File: config.mk
export PLATFORM = asap7
export DESIGN_NAME = muldiv_sequencer
export DESIGN_NICKNAME = d
export VERILOG_FILES = /design/src/rtl/muldiv_pkg.sv /design/src/rtl/muldiv_datapath.sv /design/src/rtl/muldiv_sequencer.sv
export SDC_FILE = /design/constraint.sdc
export NUM_CORES = 1
export LEC_CHECK = 0
export ABC_AREA = 0
export BUFFER_PORTS_ARGS = -buffer_cell BUFx2_ASAP7_75t_R
export CORE_MARGIN = 1
export CORE_UTILIZATION = 50
export CORNER = BC
export CTS_BUF_LIST = BUFx8_ASAP7_75t_R
export CTS_CLUSTER_DIAMETER = 8
export DETAILED_ROUTE_END_ITERATION = 6
export HOLD_SLACK_MARGIN = 12.0
export PLACE_DENSITY = 0.79
export SETUP_SLACK_MARGIN = 30.0
export SLEW_MARGIN = 10
export SYNTH_ARGS = -nofsm -noshare
export SYNTH_HDL_FRONTEND = slang
export SYNTH_SLANG_ARGS = --single-unit
File: constraint.sdc
# times in ps, capacitances in fF
create_clock -name clk_i -period 980 [get_ports clk_i]
set_input_delay 147 -clock clk_i [delete_from_list [all_inputs] [get_ports clk_i]]
set_output_delay 147 -clock clk_i [all_outputs]
set_load 0.5 [all_outputs]
File: src/rtl/muldiv_pkg.sv
// Shared types for the RV32M multi-cycle multiply/divide unit.
package muldiv_pkg;

    typedef enum logic [2:0] {
        OP_MUL    = 3'b000,
        OP_MULH   = 3'b001,
        OP_MULHSU = 3'b010,
        OP_MULHU  = 3'b011,
        OP_DIV    = 3'b100,
        OP_DIVU   = 3'b101,
        OP_REM    = 3'b110,
        OP_REMU   = 3'b111
    } muldiv_op_e;

    typedef enum logic [2:0] {
        S_IDLE,
        S_PREP,
        S_CALC,
        S_FIXUP,
        S_DONE
    } muldiv_state_e;

    // Result override chosen when an op bypasses the iterative datapath
    typedef enum logic [1:0] {
        SP_NONE,
        SP_ONES,
        SP_A,
        SP_ZERO
    } muldiv_special_e;

    localparam logic [6:0] M_FUNCT7 = 7'b0000001;

    function automatic logic is_div(input muldiv_op_e op);
        return op[2];
    endfunction

endpackage

File: src/rtl/muldiv_datapath.sv
// Operand latches, shift-add / restoring-divide register and sign fixup for muldiv_sequencer.
module muldiv_datapath
    import muldiv_pkg::*;
#(
    parameter int XLEN = 32
) (
    input  logic            clk_i,
    input  logic            rst_ni,
    input  logic            capture,
    input  logic            load,
    input  logic            step,
    input  logic            fixup,
    input  muldiv_special_e special,
    input  logic [2:0]      funct3,
    input  logic [XLEN-1:0] a,
    input  logic [XLEN-1:0] b,
    output muldiv_op_e      op,
    output logic [XLEN-1:0] a_lat,
    output logic [XLEN-1:0] b_lat,
    output logic [XLEN-1:0] result
);

    muldiv_op_e        op_q;
    logic [XLEN-1:0]   a_q, b_q, mcand_q, result_q;
    logic [2*XLEN-1:0] acc_q, acc_step, prod_signed;
    logic              neg_q, sign_a, sign_b, a_neg, b_neg;
    logic [XLEN-1:0]   abs_a, abs_b, rem_new, quo, rem, fix_val;
    logic [XLEN:0]     mul_sum, rem_ext, rem_diff;
    logic              rem_ge;

    always_comb begin
        sign_a = op_q inside {OP_MULH, OP_MULHSU, OP_DIV, OP_REM};
        sign_b = op_q inside {OP_MULH, OP_DIV, OP_REM};
        a_neg  = sign_a & a_q[XLEN-1];
        b_neg  = sign_b & b_q[XLEN-1];
        abs_a  = a_neg ? -a_q : a_q;
        abs_b  = b_neg ? -b_q : b_q;
    end

    // One iteration: multiply shifts right after a conditional add; divide shifts left
    // and keeps the bit that falls out of the remainder half so large divisors still compare.
    always_comb begin
        mul_sum  = {1'b0, acc_q[2*XLEN-1:XLEN]} + (acc_q[0] ? {1'b0, mcand_q} : '0);
        rem_ext  = acc_q[2*XLEN-1:XLEN-1];
        rem_diff = rem_ext - {1'b0, mcand_q};
        rem_ge   = rem_ext >= {1'b0, mcand_q};
        rem_new  = rem_ge ? rem_diff[XLEN-1:0] : rem_ext[XLEN-1:0];
        if (is_div(op_q)) begin
            acc_step = {rem_new, acc_q[XLEN-2:0], rem_ge};
        end else begin
            acc_step = {mul_sum, acc_q[XLEN-1:1]};
        end
    end

    always_comb begin
        prod_signed = neg_q ? -acc_q : acc_q;
        quo         = neg_q ? -acc_q[XLEN-1:0] : acc_q[XLEN-1:0];
        rem         = neg_q ? -acc_q[2*XLEN-1:XLEN] : acc_q[2*XLEN-1:XLEN];
        unique case (op_q)
            OP_MUL:                       fix_val = prod_signed[XLEN-1:0];
            OP_MULH, OP_MULHSU, OP_MULHU: fix_val = prod_signed[2*XLEN-1:XLEN];
            OP_DIV, OP_DIVU:              fix_val = quo;
            default:                      fix_val = rem;
        endcase
        unique case (special)
            SP_ONES: fix_val = '1;
            SP_A:    fix_val = a_q;
            SP_ZERO: fix_val = '0;
            default: ;
        endcase
    end

    always_ff @(posedge clk_i or negedge rst_ni) begin
        if (!rst_ni) begin
            op_q     <= OP_MUL;
            a_q      <= '0;
            b_q      <= '0;
            mcand_q  <= '0;
            acc_q    <= '0;
            neg_q    <= 1'b0;
            result_q <= '0;
        end else begin
            if (capture) begin
                op_q <= muldiv_op_e'(funct3);
                a_q  <= a;
                b_q  <= b;
            end
            if (load) begin
                acc_q   <= {{XLEN{1'b0}}, abs_a};
                mcand_q <= abs_b;
                // Remainder follows the dividend; product and quotient follow both signs
                neg_q   <= (op_q inside {OP_REM, OP_REMU}) ? a_neg : (a_neg ^ b_neg);
            end else if (step) begin
                acc_q <= acc_step;
            end
            if (fixup) begin
                result_q <= fix_val;
            end
        end
    end

    assign op     = op_q;
    assign a_lat  = a_q;
    assign b_lat  = b_q;
    assign result = result_q;

endmodule

File: src/rtl/muldiv_sequencer.sv
// Multi-cycle RV32M controller: handshake, FSM, iteration counter and special-case decode.
module muldiv_sequencer
    import muldiv_pkg::*;
#(
    parameter int XLEN = 32
) (
    input  logic            clk_i,
    input  logic            rst_ni,
    input  logic            valid_i,
    output logic            ready_o,
    input  logic [2:0]      funct3_i,
    input  logic [XLEN-1:0] a_i,
    input  logic [XLEN-1:0] b_i,
    input  logic            flush_i,
    output logic            valid_o,
    input  logic            ready_i,
    output logic [XLEN-1:0] result_o,
    output logic            busy_o
);

    muldiv_state_e   state_q, state_d;
    muldiv_special_e special_q, special_d;
    muldiv_op_e      op;
    logic [XLEN-1:0] a_lat, b_lat;
    logic [5:0]      cnt_q;
    logic            ready_q, accept;

    assign accept = valid_i & ready_q & ~flush_i;

    always_comb begin
        special_d = SP_NONE;
        if (is_div(op)) begin
            if (b_lat == '0) begin
                special_d = (op inside {OP_DIV, OP_DIVU}) ? SP_ONES : SP_A;
            end else if ((op inside {OP_DIV, OP_REM}) &&
                         (a_lat == {1'b1, {(XLEN-1){1'b0}}}) && (b_lat == '1)) begin
                special_d = (op == OP_DIV) ? SP_A : SP_ZERO;
            end
        end
    end

    // Special cases still pass through FIXUP so every result is written by the same strobe
    always_comb begin
        state_d = state_q;
        unique case (state_q)
            S_IDLE:  if (accept) state_d = S_PREP;
            S_PREP:  state_d = (special_d != SP_NONE) ? S_FIXUP : S_CALC;
            S_CALC:  if (cnt_q == 6'(XLEN-1)) state_d = S_FIXUP;
            S_FIXUP: state_d = S_DONE;
            S_DONE:  if (ready_i) state_d = S_IDLE;
            default: state_d = S_IDLE;
        endcase
        if (flush_i) state_d = S_IDLE;
    end

    always_ff @(posedge clk_i or negedge rst_ni) begin
        if (!rst_ni) begin
            state_q   <= S_IDLE;
            special_q <= SP_NONE;
            cnt_q     <= '0;
            ready_q   <= 1'b1;
        end else begin
            state_q <= state_d;
            ready_q <= (state_d == S_IDLE);
            if (state_q == S_PREP) special_q <= special_d;
            if (state_q == S_CALC && !flush_i) begin
                cnt_q <= cnt_q + 6'd1;
            end else begin
                cnt_q <= '0;
            end
        end
    end

    muldiv_datapath #(.XLEN(XLEN)) u_datapath (
        .clk_i   (clk_i),
        .rst_ni  (rst_ni),
        .capture (accept),
        .load    ((state_q == S_PREP) && !flush_i),
        .step    ((state_q == S_CALC) && !flush_i),
        .fixup   ((state_q == S_FIXUP) && !flush_i),
        .special (special_q),
        .funct3  (funct3_i),
        .a       (a_i),
        .b       (b_i),
        .op      (op),
        .a_lat   (a_lat),
        .b_lat   (b_lat),
        .result  (result_o)
    );

    assign ready_o = ready_q;
    assign valid_o = (state_q == S_DONE);
    assign busy_o  = (state_q != S_IDLE);

endmodule

File: asap7_excerpts/config.mk
# Some lines of asap7/config.mk
# A value set with ?= is a default, which the design's own settings replace.
export DONT_USE_CELLS          = *x1p*_ASAP7* *xp*_ASAP7*
export DONT_USE_CELLS          += SDF* ICG*
export MIN_ROUTING_LAYER       ?= M2
export MIN_CLK_ROUTING_LAYER   ?= M4
export MAX_ROUTING_LAYER       ?= M7
File: asap7_excerpts/tech.lef
# Some lines of asap7/lef/asap7_tech_1x_201209.lef
LAYER M2
  TYPE ROUTING ;
  DIRECTION HORIZONTAL ;
  WIDTH 0.018 ;
  PITCH 0.045 0.036 ;
END M2
LAYER M3
  TYPE ROUTING ;
  DIRECTION VERTICAL ;
  PITCH 0.036 ;
  WIDTH 0.018 ;
END M3
LAYER M4
  TYPE ROUTING ;
  DIRECTION HORIZONTAL ;
  PITCH 0.048 ;
  WIDTH 0.024 ;
END M4
LAYER M5
  TYPE ROUTING ;
  DIRECTION VERTICAL ;
  PITCH 0.048 ;
  WIDTH 0.024 ;
END M5
LAYER M6
  TYPE ROUTING ;
  DIRECTION HORIZONTAL ;
  PITCH 0.064 ;
  WIDTH 0.032 ;
END M6
LAYER M7
  TYPE ROUTING ;
  DIRECTION VERTICAL ;
  PITCH 0.064 ;
  WIDTH 0.032 ;
  TYPE ROUTING ;
  DIRECTION VERTICAL ;
END M7
# Some lines of asap7/lef/asap7sc7p5t_28_R_1x_220121a.lef
SITE asap7sc7p5t
  CLASS CORE ;
  SIZE 0.054 BY 0.270 ;
END asap7sc7p5t
File: asap7_excerpts/setRC.tcl
# Some lines of asap7/setRC.tcl
# Resistance in kohm and capacitance in fF, per um of wire. Final timing uses extracted values instead.
set_layer_rc -layer M2 -resistance 4.62311E-02 -capacitance 1.84542E-01
set_layer_rc -layer M3 -resistance 3.63251E-02 -capacitance 1.53955E-01
set_layer_rc -layer M4 -resistance 2.03083E-02 -capacitance 1.89434E-01
set_layer_rc -layer M5 -resistance 1.93005E-02 -capacitance 1.71593E-01
set_layer_rc -layer M6 -resistance 1.18619E-02 -capacitance 1.76146E-01
set_layer_rc -layer M7 -resistance 1.25311E-02 -capacitance 1.47030E-01
set_wire_rc -signal -resistance 3.23151E-02 -capacitance 1.73323E-01
set_wire_rc -clock -resistance 5.13971E-02 -capacitance 1.44549E-01
File: asap7_excerpts/cells.lib
/* Parts of the Liberty data used for synthesis and timing (excerpt, values as in the source). It
   holds, for a selection of cell families, the type with the most instances after synthesis (run
   1). Some cells of the worst setup path after layout (run 1) are included. Delay tables are given
   for some arcs of that path, cut to the rows and columns near its slews and loads. Units and
   nominal conditions, the same in each file, are given once. Everything else is left out. */
/* asap7/lib/NLDM/asap7sc7p5t_AO_RVT_FF_nldm_211120.lib.gz */
library (asap7sc7p5t_AO_RVT_FF_nldm_211120) {
  delay_model : table_lookup;
  capacitive_load_unit (1,ff);
  leakage_power_unit : "1pW";
  time_unit : "1ps";
  voltage_unit : "1V";
  input_threshold_pct_fall : 50;
  input_threshold_pct_rise : 50;
  nom_temperature : 0;
  nom_voltage : 0.77;
  output_threshold_pct_fall : 50;
  output_threshold_pct_rise : 50;
  slew_lower_threshold_pct_fall : 10;
  slew_lower_threshold_pct_rise : 10;
  slew_upper_threshold_pct_fall : 90;
  slew_upper_threshold_pct_rise : 90;
  operating_conditions (PVT_0P77V_0C) {
    process : 1;
    temperature : 0;
    voltage : 0.77;
  }
  cell (AO21x1_ASAP7_75t_R) {
    area : 0.08748;
    leakage_power () {
      value : 82.0151;
    }
    pin (Y) {
      direction : output;
      function : "(A1 * A2) + (B)";
      max_capacitance : 46.08;
    }
    pin (A1) {
      direction : input;
      capacitance : 0.620008;
    }
    pin (A2) {
      direction : input;
      capacitance : 0.634173;
    }
    pin (B) {
      direction : input;
      capacitance : 0.634463;
    }
  }
}
/* asap7/lib/NLDM/asap7sc7p5t_INVBUF_RVT_FF_nldm_220122.lib.gz */
library (asap7sc7p5t_INVBUF_RVT_FF_nldm_211120) {
  lu_table_template (delay_template_7x7_x1) {
    variable_1 : input_net_transition;
    variable_2 : total_output_net_capacitance;
  }
  cell (INVx1_ASAP7_75t_R) {
    area : 0.04374;
    pin (Y) {
      direction : output;
      function : "!A";
      max_capacitance : 46.08;
      timing () {
        related_pin : "A";
        timing_sense : negative_unate;
        timing_type : combinational;
        cell_rise (delay_template_7x7_x1) {
          index_1 ("40, 80, 160");
          index_2 ("5.76, 11.52");
          values ( \
            "30.6086, 45.8807", \
            "41.2033, 59.6935", \
            "55.8996, 80.5968" \
          );
        }
      }
    }
    pin (A) {
      direction : input;
      capacitance : 0.683716;
    }
  }
}
/* asap7/lib/NLDM/asap7sc7p5t_SIMPLE_RVT_FF_nldm_211120.lib.gz */
library (asap7sc7p5t_SIMPLE_RVT_FF_nldm_250407) {
  lu_table_template (delay_template_7x7) {
    variable_1 : input_net_transition;
    variable_2 : total_output_net_capacitance;
  }
  cell (OR3x1_ASAP7_75t_R) {
    area : 0.08748;
    pin (Y) {
      direction : output;
      function : "(A) + (B) + (C)";
      max_capacitance : 46.08;
      timing () {
        related_pin : "A";
        timing_sense : positive_unate;
        timing_type : combinational;
        cell_fall (delay_template_7x7) {
          index_1 ("80, 160");
          index_2 ("0.72, 1.44, 2.88");
          values ( \
            "33.1559, 35.8486, 40.2492", \
            "43.2044, 46.103, 50.6897" \
          );
        }
      }
    }
    pin (A) {
      direction : input;
      capacitance : 0.653695;
    }
    pin (B) {
      direction : input;
      capacitance : 0.613187;
    }
    pin (C) {
      direction : input;
      capacitance : 0.646268;
    }
  }
  cell (XNOR2x2_ASAP7_75t_R) {
    area : 0.16038;
    cell_leakage_power : 154.365;
    leakage_power () {
      value : 154.365;
    }
    pin (Y) {
      direction : output;
      function : "(A * B) + (!A * !B)";
      max_capacitance : 92.16;
      timing () {
        related_pin : "B";
        timing_sense : non_unate;
        timing_type : combinational;
        cell_rise (delay_template_7x7) {
          index_1 ("10, 20, 40");
          index_2 ("1.44, 2.88");
          values ( \
            "21.748, 24.0141", \
            "24.3823, 26.647", \
            "27.984, 30.251" \
          );
        }
      }
    }
    pin (A) {
      direction : input;
      capacitance : 1.08224;
    }
    pin (B) {
      direction : input;
      capacitance : 1.01434;
    }
  }
}
/* asap7/lib/NLDM/asap7sc7p5t_SEQ_RVT_FF_nldm_220123.lib */
library (asap7sc7p5t_SEQ_RVT_FF_nldm_220123) {
  lu_table_template (delay_template_7x7) {
    variable_1 : input_net_transition;
    variable_2 : total_output_net_capacitance;
  }
  cell (DFFASRHQNx1_ASAP7_75t_R) {
    area : 0.37908;
    leakage_power () {
      value : 190.671;
    }
    pin (QN) {
      direction : output;
      function : "IQN";
      max_capacitance : 46.08;
      timing () {
        related_pin : "CLK";
        timing_sense : non_unate;
        timing_type : rising_edge;
        cell_fall (delay_template_7x7) {
          index_1 ("10, 20");
          index_2 ("11.52, 23.04, 46.08");
          values ( \
            "73.4601, 101.169, 154.744", \
            "76.2625, 103.966, 157.508" \
          );
        }
      }
    }
    pin (CLK) {
      direction : input;
      capacitance : 0.503152;
    }
    pin (D) {
      direction : input;
      capacitance : 0.623429;
    }
    pin (RESETN) {
      direction : input;
      capacitance : 0.802909;
    }
    pin (SETN) {
      direction : input;
      capacitance : 1.16446;
    }
    ff (IQN,IQNN) {
      clear : "!SETN";
      clocked_on : "CLK";
      next_state : "!D";
      preset : "!RESETN";
    }
  }
}
Cells and area after synthesis (run 1), for the excerpt's cell types
instances and area
  library cell      number  area of all instances (µm²)
  AO21x1            369     32.280
  DFFASRHQNx1       208     78.849
  XNOR2x2           202     32.397
  INVx1             134     5.861
  OR3x1             48      4.199
  other types (45)  1,364   142.257
  all cells         2,325   295.843

Worst setup path after layout (run 1), arc by arc
With extracted wires. A load is pins plus wire; the timer also models wire resistance, so a delay can differ from the table's value at that load.

start of the path
  path type = register -> register
  launch clock arrival = 66.8 ps

arcs
  library cell  arc        edge in and out  input wire delay (ps)  input transition (ps)  fanout  load (fF)  cell delay (ps)
  DFFASRHQNx1   CLK -> QN  rise -> fall     0.0                    11.8                   16      15.90      82.6
  INVx1         A -> Y     fall -> rise     3.2                    94.5                   7       7.06       47.9
  AND2x2        B -> Y     rise -> rise     1.3                    63.8                   4       3.44       28.3
  OA211x2       A1 -> Y    rise -> rise     0.1                    15.6                   2       1.36       22.1
  OA21x2        A2 -> Y    rise -> rise     0.1                    9.8                    2       1.89       17.3
  OR3x1         A -> Y     rise -> rise     0.1                    10.3                   3       2.98       17.5
  AO221x1       B1 -> Y    rise -> rise     0.5                    20.6                   13      12.67      52.1
  NOR2x1        B -> Y     rise -> fall     4.6                    85.0                   14      14.25      60.7
  OR3x1         A -> Y     fall -> fall     4.0                    90.0                   1       1.09       35.8
  XNOR2x2       B -> Y     fall -> rise     0.1                    12.0                   1       0.68       21.1
  AO221x1       A2 -> Y    rise -> rise     0.1                    7.5                    1       0.88       20.8

end of the path
  arrival time = 487.0 ps
  data required time = 1,031.6 ps
  path slack = 544.5 ps

==> results of run 1 <==
-- metrics by stage --
step	setup WS [ps]	std cells	total power [mW]	hold slack, ps	utilization [%]
after floorplan	577	2532	2.53	38.0	-
after global placement	539	2632	2.72	39.5	52.2
after detailed placement	535	2632	2.73	40.0	52.2
after CTS	546	2683	3.05	40.2	53.6
after global routing	531	2683	3.16	41.4	53.6
final	545	2683	3.09	40.2	53.6
-- layout make-up --
cell class,instances,share of cell area [%]
tie cells,208,2.91
clock inverters,14,0.481
clock buffers,37,2.07
well taps,178,1.66
repair buffers,113,2.72
flip-flops and latches,208,25.2
inverters,135,1.90
multi-input cells,1790,63.0
-- layer usage --
metal,wire length [um],vias up
M7,0,-
M6,0,0
M5,186,0
M4,1040,205
M3,3790,1944
M2,2500,12900
M1,-,8253
-- state kept, by name, indices dropped and copies added, names as in the netlist --
signal / flops
u_datapath.acc_q: 64
u_datapath.mcand_q: 32
ready_o: 1
u_datapath.b_lat: 32
state_q: 3
special_q: 2
u_datapath.op: 3
u_datapath.result: 32
cnt_q: 6
u_datapath.a_lat: 32
u_datapath.neg_q: 1
-- power by group through the flow --
stage	Combinational [mW]	Clock, mW	Sequential (mW)
floorplan	2.02	0	0.504
global placement	2.04	0	0.678
detailed placement	2.05	0	0.681
CTS	2.06	0.314	0.675
global route	2.14	0.326	0.690
finish	2.09	0.313	0.682
-- cell families (layout without fill, tap and decap cells) --
group | count (synthesis) | in the layout | share of synthesized area (%)
other | 1 | 208 | 0.0148
AND/OR/NAND/NOR | 723 | 723 | 22.5
XOR/XNOR | 277 | 277 | 15.0
buffers and inverters | 326 | 299 | 6.84
adder cells (fa/ha/maj) | 31 | 31 | 1.42
AO/OA/AOI/OAI | 759 | 759 | 27.5
flip-flops | 208 | 208 | 26.7
-- cells in the mapped netlist (48+ instances only) --
library cell | n | area [um^2]
INVx1 | 134 | 5.86
OA21x2 | 86 | 8.78
AND3x1 | 117 | 10.2
OA211x2 | 66 | 7.70
XOR2x2 | 75 | 12.0
OR3x1 | 48 | 4.20
AND2x2 | 192 | 16.8
AO21x1 | 369 | 32.3
BUFx2 | 181 | 13.2
DFFASRHQNx1 | 208 | 78.8
OAI21x1 | 52 | 6.07
XNOR2x2 | 202 | 32.4
NOR2x1 | 168 | 14.7
AO221x1 | 57 | 8.31
NAND2x1 | 66 | 5.77
-- worst max-delay path by stage --
stage               cells after the start  slack (ps)                        startpoint                                 end
global route                            9         531      u_datapath.op[2]$_DFFE_PN0P_  u_datapath.mcand_q[13]$_DFFE_PN0P_
global placement                        6         539                           flush_i    u_datapath.acc_q[59]$_DFFE_PN0P_
CTS                                     9         546      u_datapath.op[2]$_DFFE_PN0P_  u_datapath.mcand_q[13]$_DFFE_PN0P_
detailed placement                      6         535                           flush_i    u_datapath.acc_q[58]$_DFFE_PN0P_
floorplan                              15         577   u_datapath.acc_q[0]$_DFFE_PN0P_    u_datapath.acc_q[55]$_DFFE_PN0P_
finish                                 10         545  u_datapath.acc_q[41]$_DFFE_PN0P_    u_datapath.acc_q[59]$_DFFE_PN0P_
==> qor.txt, run 1 <==
CP Launch Type -> register
Clk pwr share -> 10.2%
Class of the worst hold path -> reg -> reg
Post-CTS Setup Inserts -> 0
Predominant post-synthesis flop cell -> DFFASRHQNx1
Outcome -> complete, no violations
Top Usage Layer GRT -> M2
Clk buf depth -> 3
Slew @ Worst Pin -> 252 ps
Mean Syn Cell Area -> 0.127 um^2
Seq/Total Area, Yosys -> 26.7%
Rows -> 89
Relative slew slack -> 21.2%
Synth Register Bits -> 208
RR Endpoint -> u_datapath.acc_q[59]$_DFFE_PN0P_
Vias per cell -> 8.67
Switching power -> 1.30 mW
DR vias -> 23,300
RSZ-0062 raised after global routing -> no
Number of global-route vias before repair -> 20,400
Worst path top cell family by delay -> simple AND/OR/NAND/NOR gates
Gpl congestion -> 0.636
Cell count after synthesis -> 2,325
Clock Skew -> 6.78 ps
Routed WL -> 7510 um
Antenna-violating nets left -> 0
Placed inst area -> 304 um^2
Max Cap Viol -> 0
Yosys Warn Count -> 1
CTS Buf Count -> 29
R2r setup slk -> 545 ps
Register clock-pin slew on the reported worst setup and hold paths -> 12 ps
Crit-path slowest cell -> DFFASRHQNx1
Final Max Tran Viols -> 0
Tot GR Track Use -> 12.6%
CP Cell Sequence -> INVx1 -> AND2x2 -> OA211x2 -> OA21x2 -> OR3x1 -> AO221x1 -> NOR2x1 -> OR3x1 -> XNOR2x2 -> AO221x1
Leak -> 190 nW
H-tree levels -> 1
Hold worst-path end -> u_datapath.result[16]$_DFFE_PN0P_
Area delta synth->final -> 5.59%
Path depth of the worst reg2reg path -> 10
Critical Path End Type -> register
GRT Residual Overflow -> 0
VDD IR max -> 3.17 mV
Core box area -> 583 um^2
Io pins -> 107
Design area -> 312 um^2
Post-synthesis async set-or-reset flop share -> 100%
First-pass GRT wire length -> 11,400 um
Min cycle time layout -> 435 ps
Die W -> 26.3 um
Critical path class -> reg -> reg
Logic pwr share -> 67.7%
# DRC -> 0
Hold Fails Final Rpt -> 0
Flop pwr share -> 22.1%
Nets -> 2,559
Starting density of the core -> 50.8%
Fin crit share -> 44.4%
Setup-failing EPs final -> 0
Worst R2R Start -> u_datapath.acc_q[41]$_DFFE_PN0P_
Commonest non-fill, non-tap cell in the layout -> AO21x1
Clk sinks -> 208
Critical Path AT -> 487 ps
Wire per inst -> 2.80 um
Most frequent cells in the layout -> 369 x AO21x1, 208 x DFFASRHQNx1, 208 x TIEHIx1
Die area -> 693 um^2
Worst path bufs/invs -> 1
DP Wirelength -> 5640 um
M2 Usage GRT -> 29.5%
Register Area -> 78.8 um^2
CP Data Required Time -> 1032 ps
Final setup TNS -> 0 ps
Initial drt markers -> 700
Net Sw Frac -> 42.1%
Fmax -> 2.30 GHz
Synth Cell Area -> 296 um^2
Synth cell types -> 50
First drt pass iteration count -> 4
CTS tree -> done
Die height -> 26.3 um
Clk root buf -> BUFx8
PwrDens -> 9880 nW/um^2
Hold path depth -> 1
Max incr delay on CP -> 83 ps
Worst-Skew Late Latency -> 69 ps
Buffers on Ports -> 106
Hold buffers post-CTS -> 0
Grt M3 use -> 26.6%
M4 Track Usage GR -> 2.93%
Post-CTS sizing -> 0
Number of fill cells -> 2,853
Share of post-route cells with drive strength above 1 -> 35.7%
# diodes -> 0
P_int -> 1.79 mW
Largest net degree at the start of global routing -> 110
Multi-input logic area -> 197 um^2
CP max FO -> 16
Min-Delay Startpoint -> u_datapath.result[16]$_DFFE_PN0P_
(Power assumes the default switching activity.)
==> run 2, diff against run 1 <==
==> constraint.sdc (replaced) <==
# times in ps, capacitances in fF
create_clock -name clk_i -period 420 [get_ports clk_i]
set_input_delay 63 -clock clk_i [delete_from_list [all_inputs] [get_ports clk_i]]
set_output_delay 63 -clock clk_i [all_outputs]
set_load 0.5 [all_outputs]
==> qor.txt, run 2 (synthesized netlist as in run 1, its figures left out) <==
Worst path bufs/invs -> 1
Critical Path AT -> 427 ps
Rows -> 89
RSZ-0062 raised after global routing -> no
Worst-Skew Late Latency -> 69 ps
Starting density of the core -> 50.8%
Critical Path End Type -> register
Wl on M2 -> 2430 um
CP Cell Sequence -> BUFx6f -> NOR2x1 -> XNOR2x2 -> AO32x1 -> OA22x2 -> AO32x1 -> AO21x1 -> AO21x1 -> AO221x1 -> XOR2x2 -> AO221x1
Worst R2R Start -> u_datapath.acc_q[0]$_DFFE_PN0P_
First drt pass iteration count -> 4
Die area -> 693 um^2
Biggest register -> u_datapath.acc_q
Largest net degree at the start of global routing -> 72
H-tree levels -> 1
Share of post-route cells with drive strength above 1 -> 38.5%
Commonest non-fill, non-tap cell in the layout -> AO21x1
RR Endpoint -> u_datapath.acc_q[60]$_DFFE_PN0P_
Final Worst Setup Slack -> 45.9 ps
Antenna-violating nets left -> 0
# DRC -> 0
Vias per cell -> 8.51
Wire per inst -> 2.75 um
Nets -> 2,684
Hold worst-path end -> state_q[2]$_DFF_PN0_
Core box area -> 583 um^2
M4 WL -> 1180 um
Fin crit share -> 89.1%
Clk root buf -> BUFx8
R2r setup slk -> 46 ps
Io pins -> 107
Slew @ Worst Pin -> 198 ps
CTS tree -> done
Hold Fails Final Rpt -> 0
DR vias -> 23,900
Leak -> 198 nW
Die W -> 26.3 um
Area delta synth->final -> 8.76%
Class of the worst hold path -> in -> reg
Path depth of the worst reg2reg path -> 11
Pre-CTS setup slack -> 58.5 ps
Worst path top cell family by delay -> compound AO/OA/AOI/OAI gates
Final Max Tran Viols -> 0
GRT Residual Overflow -> 0
Buffers on Ports -> 106
Initial drt markers -> 614
VDD IR max -> 7.21 mV
First-pass GRT wire length -> 11,600 um
Final setup TNS -> 0 ps
Setup-failing EPs final -> 0
Hold path depth -> 3
Fmax -> 2.67 GHz
Max incr delay on CP -> 59 ps
Relative slew slack -> 38.2%
Tot GR Track Use -> 12.9%
PwrDens -> 22,500 nW/um^2
Max Cap Viol -> 0
CTS Buf Count -> 29
Die height -> 26.3 um
Routed WL -> 7730 um
Worst hold margin -> 17.3 ps
CP Launch Type -> register
Most frequent cells in the layout -> 369 x AO21x1, 208 x DFFASRHQNx1, 208 x TIEHIx1
M3 wire length -> 3850 um
Crit-path slowest cell -> DFFASRHQNx1
DP Wirelength -> 5900 um
Register clock-pin slew on the reported worst setup and hold paths -> 13 ps
Clk buf depth -> 3
CP max FO -> 42
Min cycle time layout -> 374 ps
Outcome -> complete, no violations
Number of global-route vias before repair -> 21,200
CP Data Required Time -> 473 ps
Max Used Layer -> M7
Clk sinks -> 208
# diodes -> 0
Critical path class -> reg -> reg
Min-Delay Startpoint -> ready_i
Max reg flops -> 64
Clock Skew -> 6.80 ps
Gpl congestion -> 0.640
==> run 2: cell count changes in the layout (fill, tap and decap cells not counted) <==
cell          before  now
BUFx2            105  170
INVx2              5    4
INVx4              1    3
INVx5              2    5
BUFx6f             2    6
CKINVDCx6p67       1    0
BUFx8             37   30
INVx1            137  144
BUFx3              5   61
==> run 2: cell type report <==
type | instances | area, um^2
clock buffers | 30 | 5.25
flip-flops and latches | 208 | 78.8
well taps | 178 | 5.19
fillers | 2867 | 261
clock inverters | 24 | 1.88
tie cells | 208 | 9.10
repair buffers | 238 | 18.7
inverters | 135 | 5.93
multi-input cells | 1790 | 197
==> run 2: timing repair <==
item                                    in CTS  in global routing
endpoints found under the hold margin       74                  0
setup buffers                                0                  0
hold buffers                                65                  0
resized for setup                            0                  0
endpoints found under the setup margin       0                  0
==> run 2: worst max path at each step <==
stage                                    startpoint                                to  slack, ps  cells past startpoint
floorplan           u_datapath.acc_q[0]$_DFFE_PN0P_  u_datapath.acc_q[55]$_DFFE_PN0P_         34                     15
global placement    u_datapath.acc_q[0]$_DFFE_PN0P_  u_datapath.acc_q[55]$_DFFE_PN0P_         64                     12
detailed placement  u_datapath.acc_q[0]$_DFFE_PN0P_  u_datapath.acc_q[55]$_DFFE_PN0P_         58                     12
CTS                 u_datapath.acc_q[0]$_DFFE_PN0P_  u_datapath.acc_q[55]$_DFFE_PN0P_         54                     12
global route        u_datapath.acc_q[0]$_DFFE_PN0P_  u_datapath.acc_q[55]$_DFFE_PN0P_         44                     12
finish              u_datapath.acc_q[0]$_DFFE_PN0P_  u_datapath.acc_q[60]$_DFFE_PN0P_         46                     11
==> run 2: worst min-delay path: cells and delay by family <==
kind,cells,cell delay [ps]
AOI/OAI and AO/OA,1,19
and+or+nand+nor,1,5
buffers and inverters,1,10
==> run 2: per-layer routing <==
layer,vias up,GRT usage [%]
M1,8507,-
M2,12900,29.6
M3,2195,27.0
M4,275,3.40
M5,10,2.75
M6,2,0
M7,-,0.0882
==> run 2: stage by stage <==
stage	util [%]	power (mW)	std cells	cell area (um^2)
after floorplan	-	5.90	2532	305
after global placement	53.2	6.43	2692	310
after detailed placement	53.2	6.47	2692	310
after CTS	55.2	7.16	2811	322
after global routing	55.2	7.41	2811	322
final	55.2	7.24	2811	322
==> run 2: where the power goes <==
part	total, mW	leakage [nW]	internal (mW)	switching (mW)
Sequential	1.47	23.5	0.974	0.494
Clock	0.677	5.66	0.348	0.329
Combinational	5.10	169	2.84	2.26
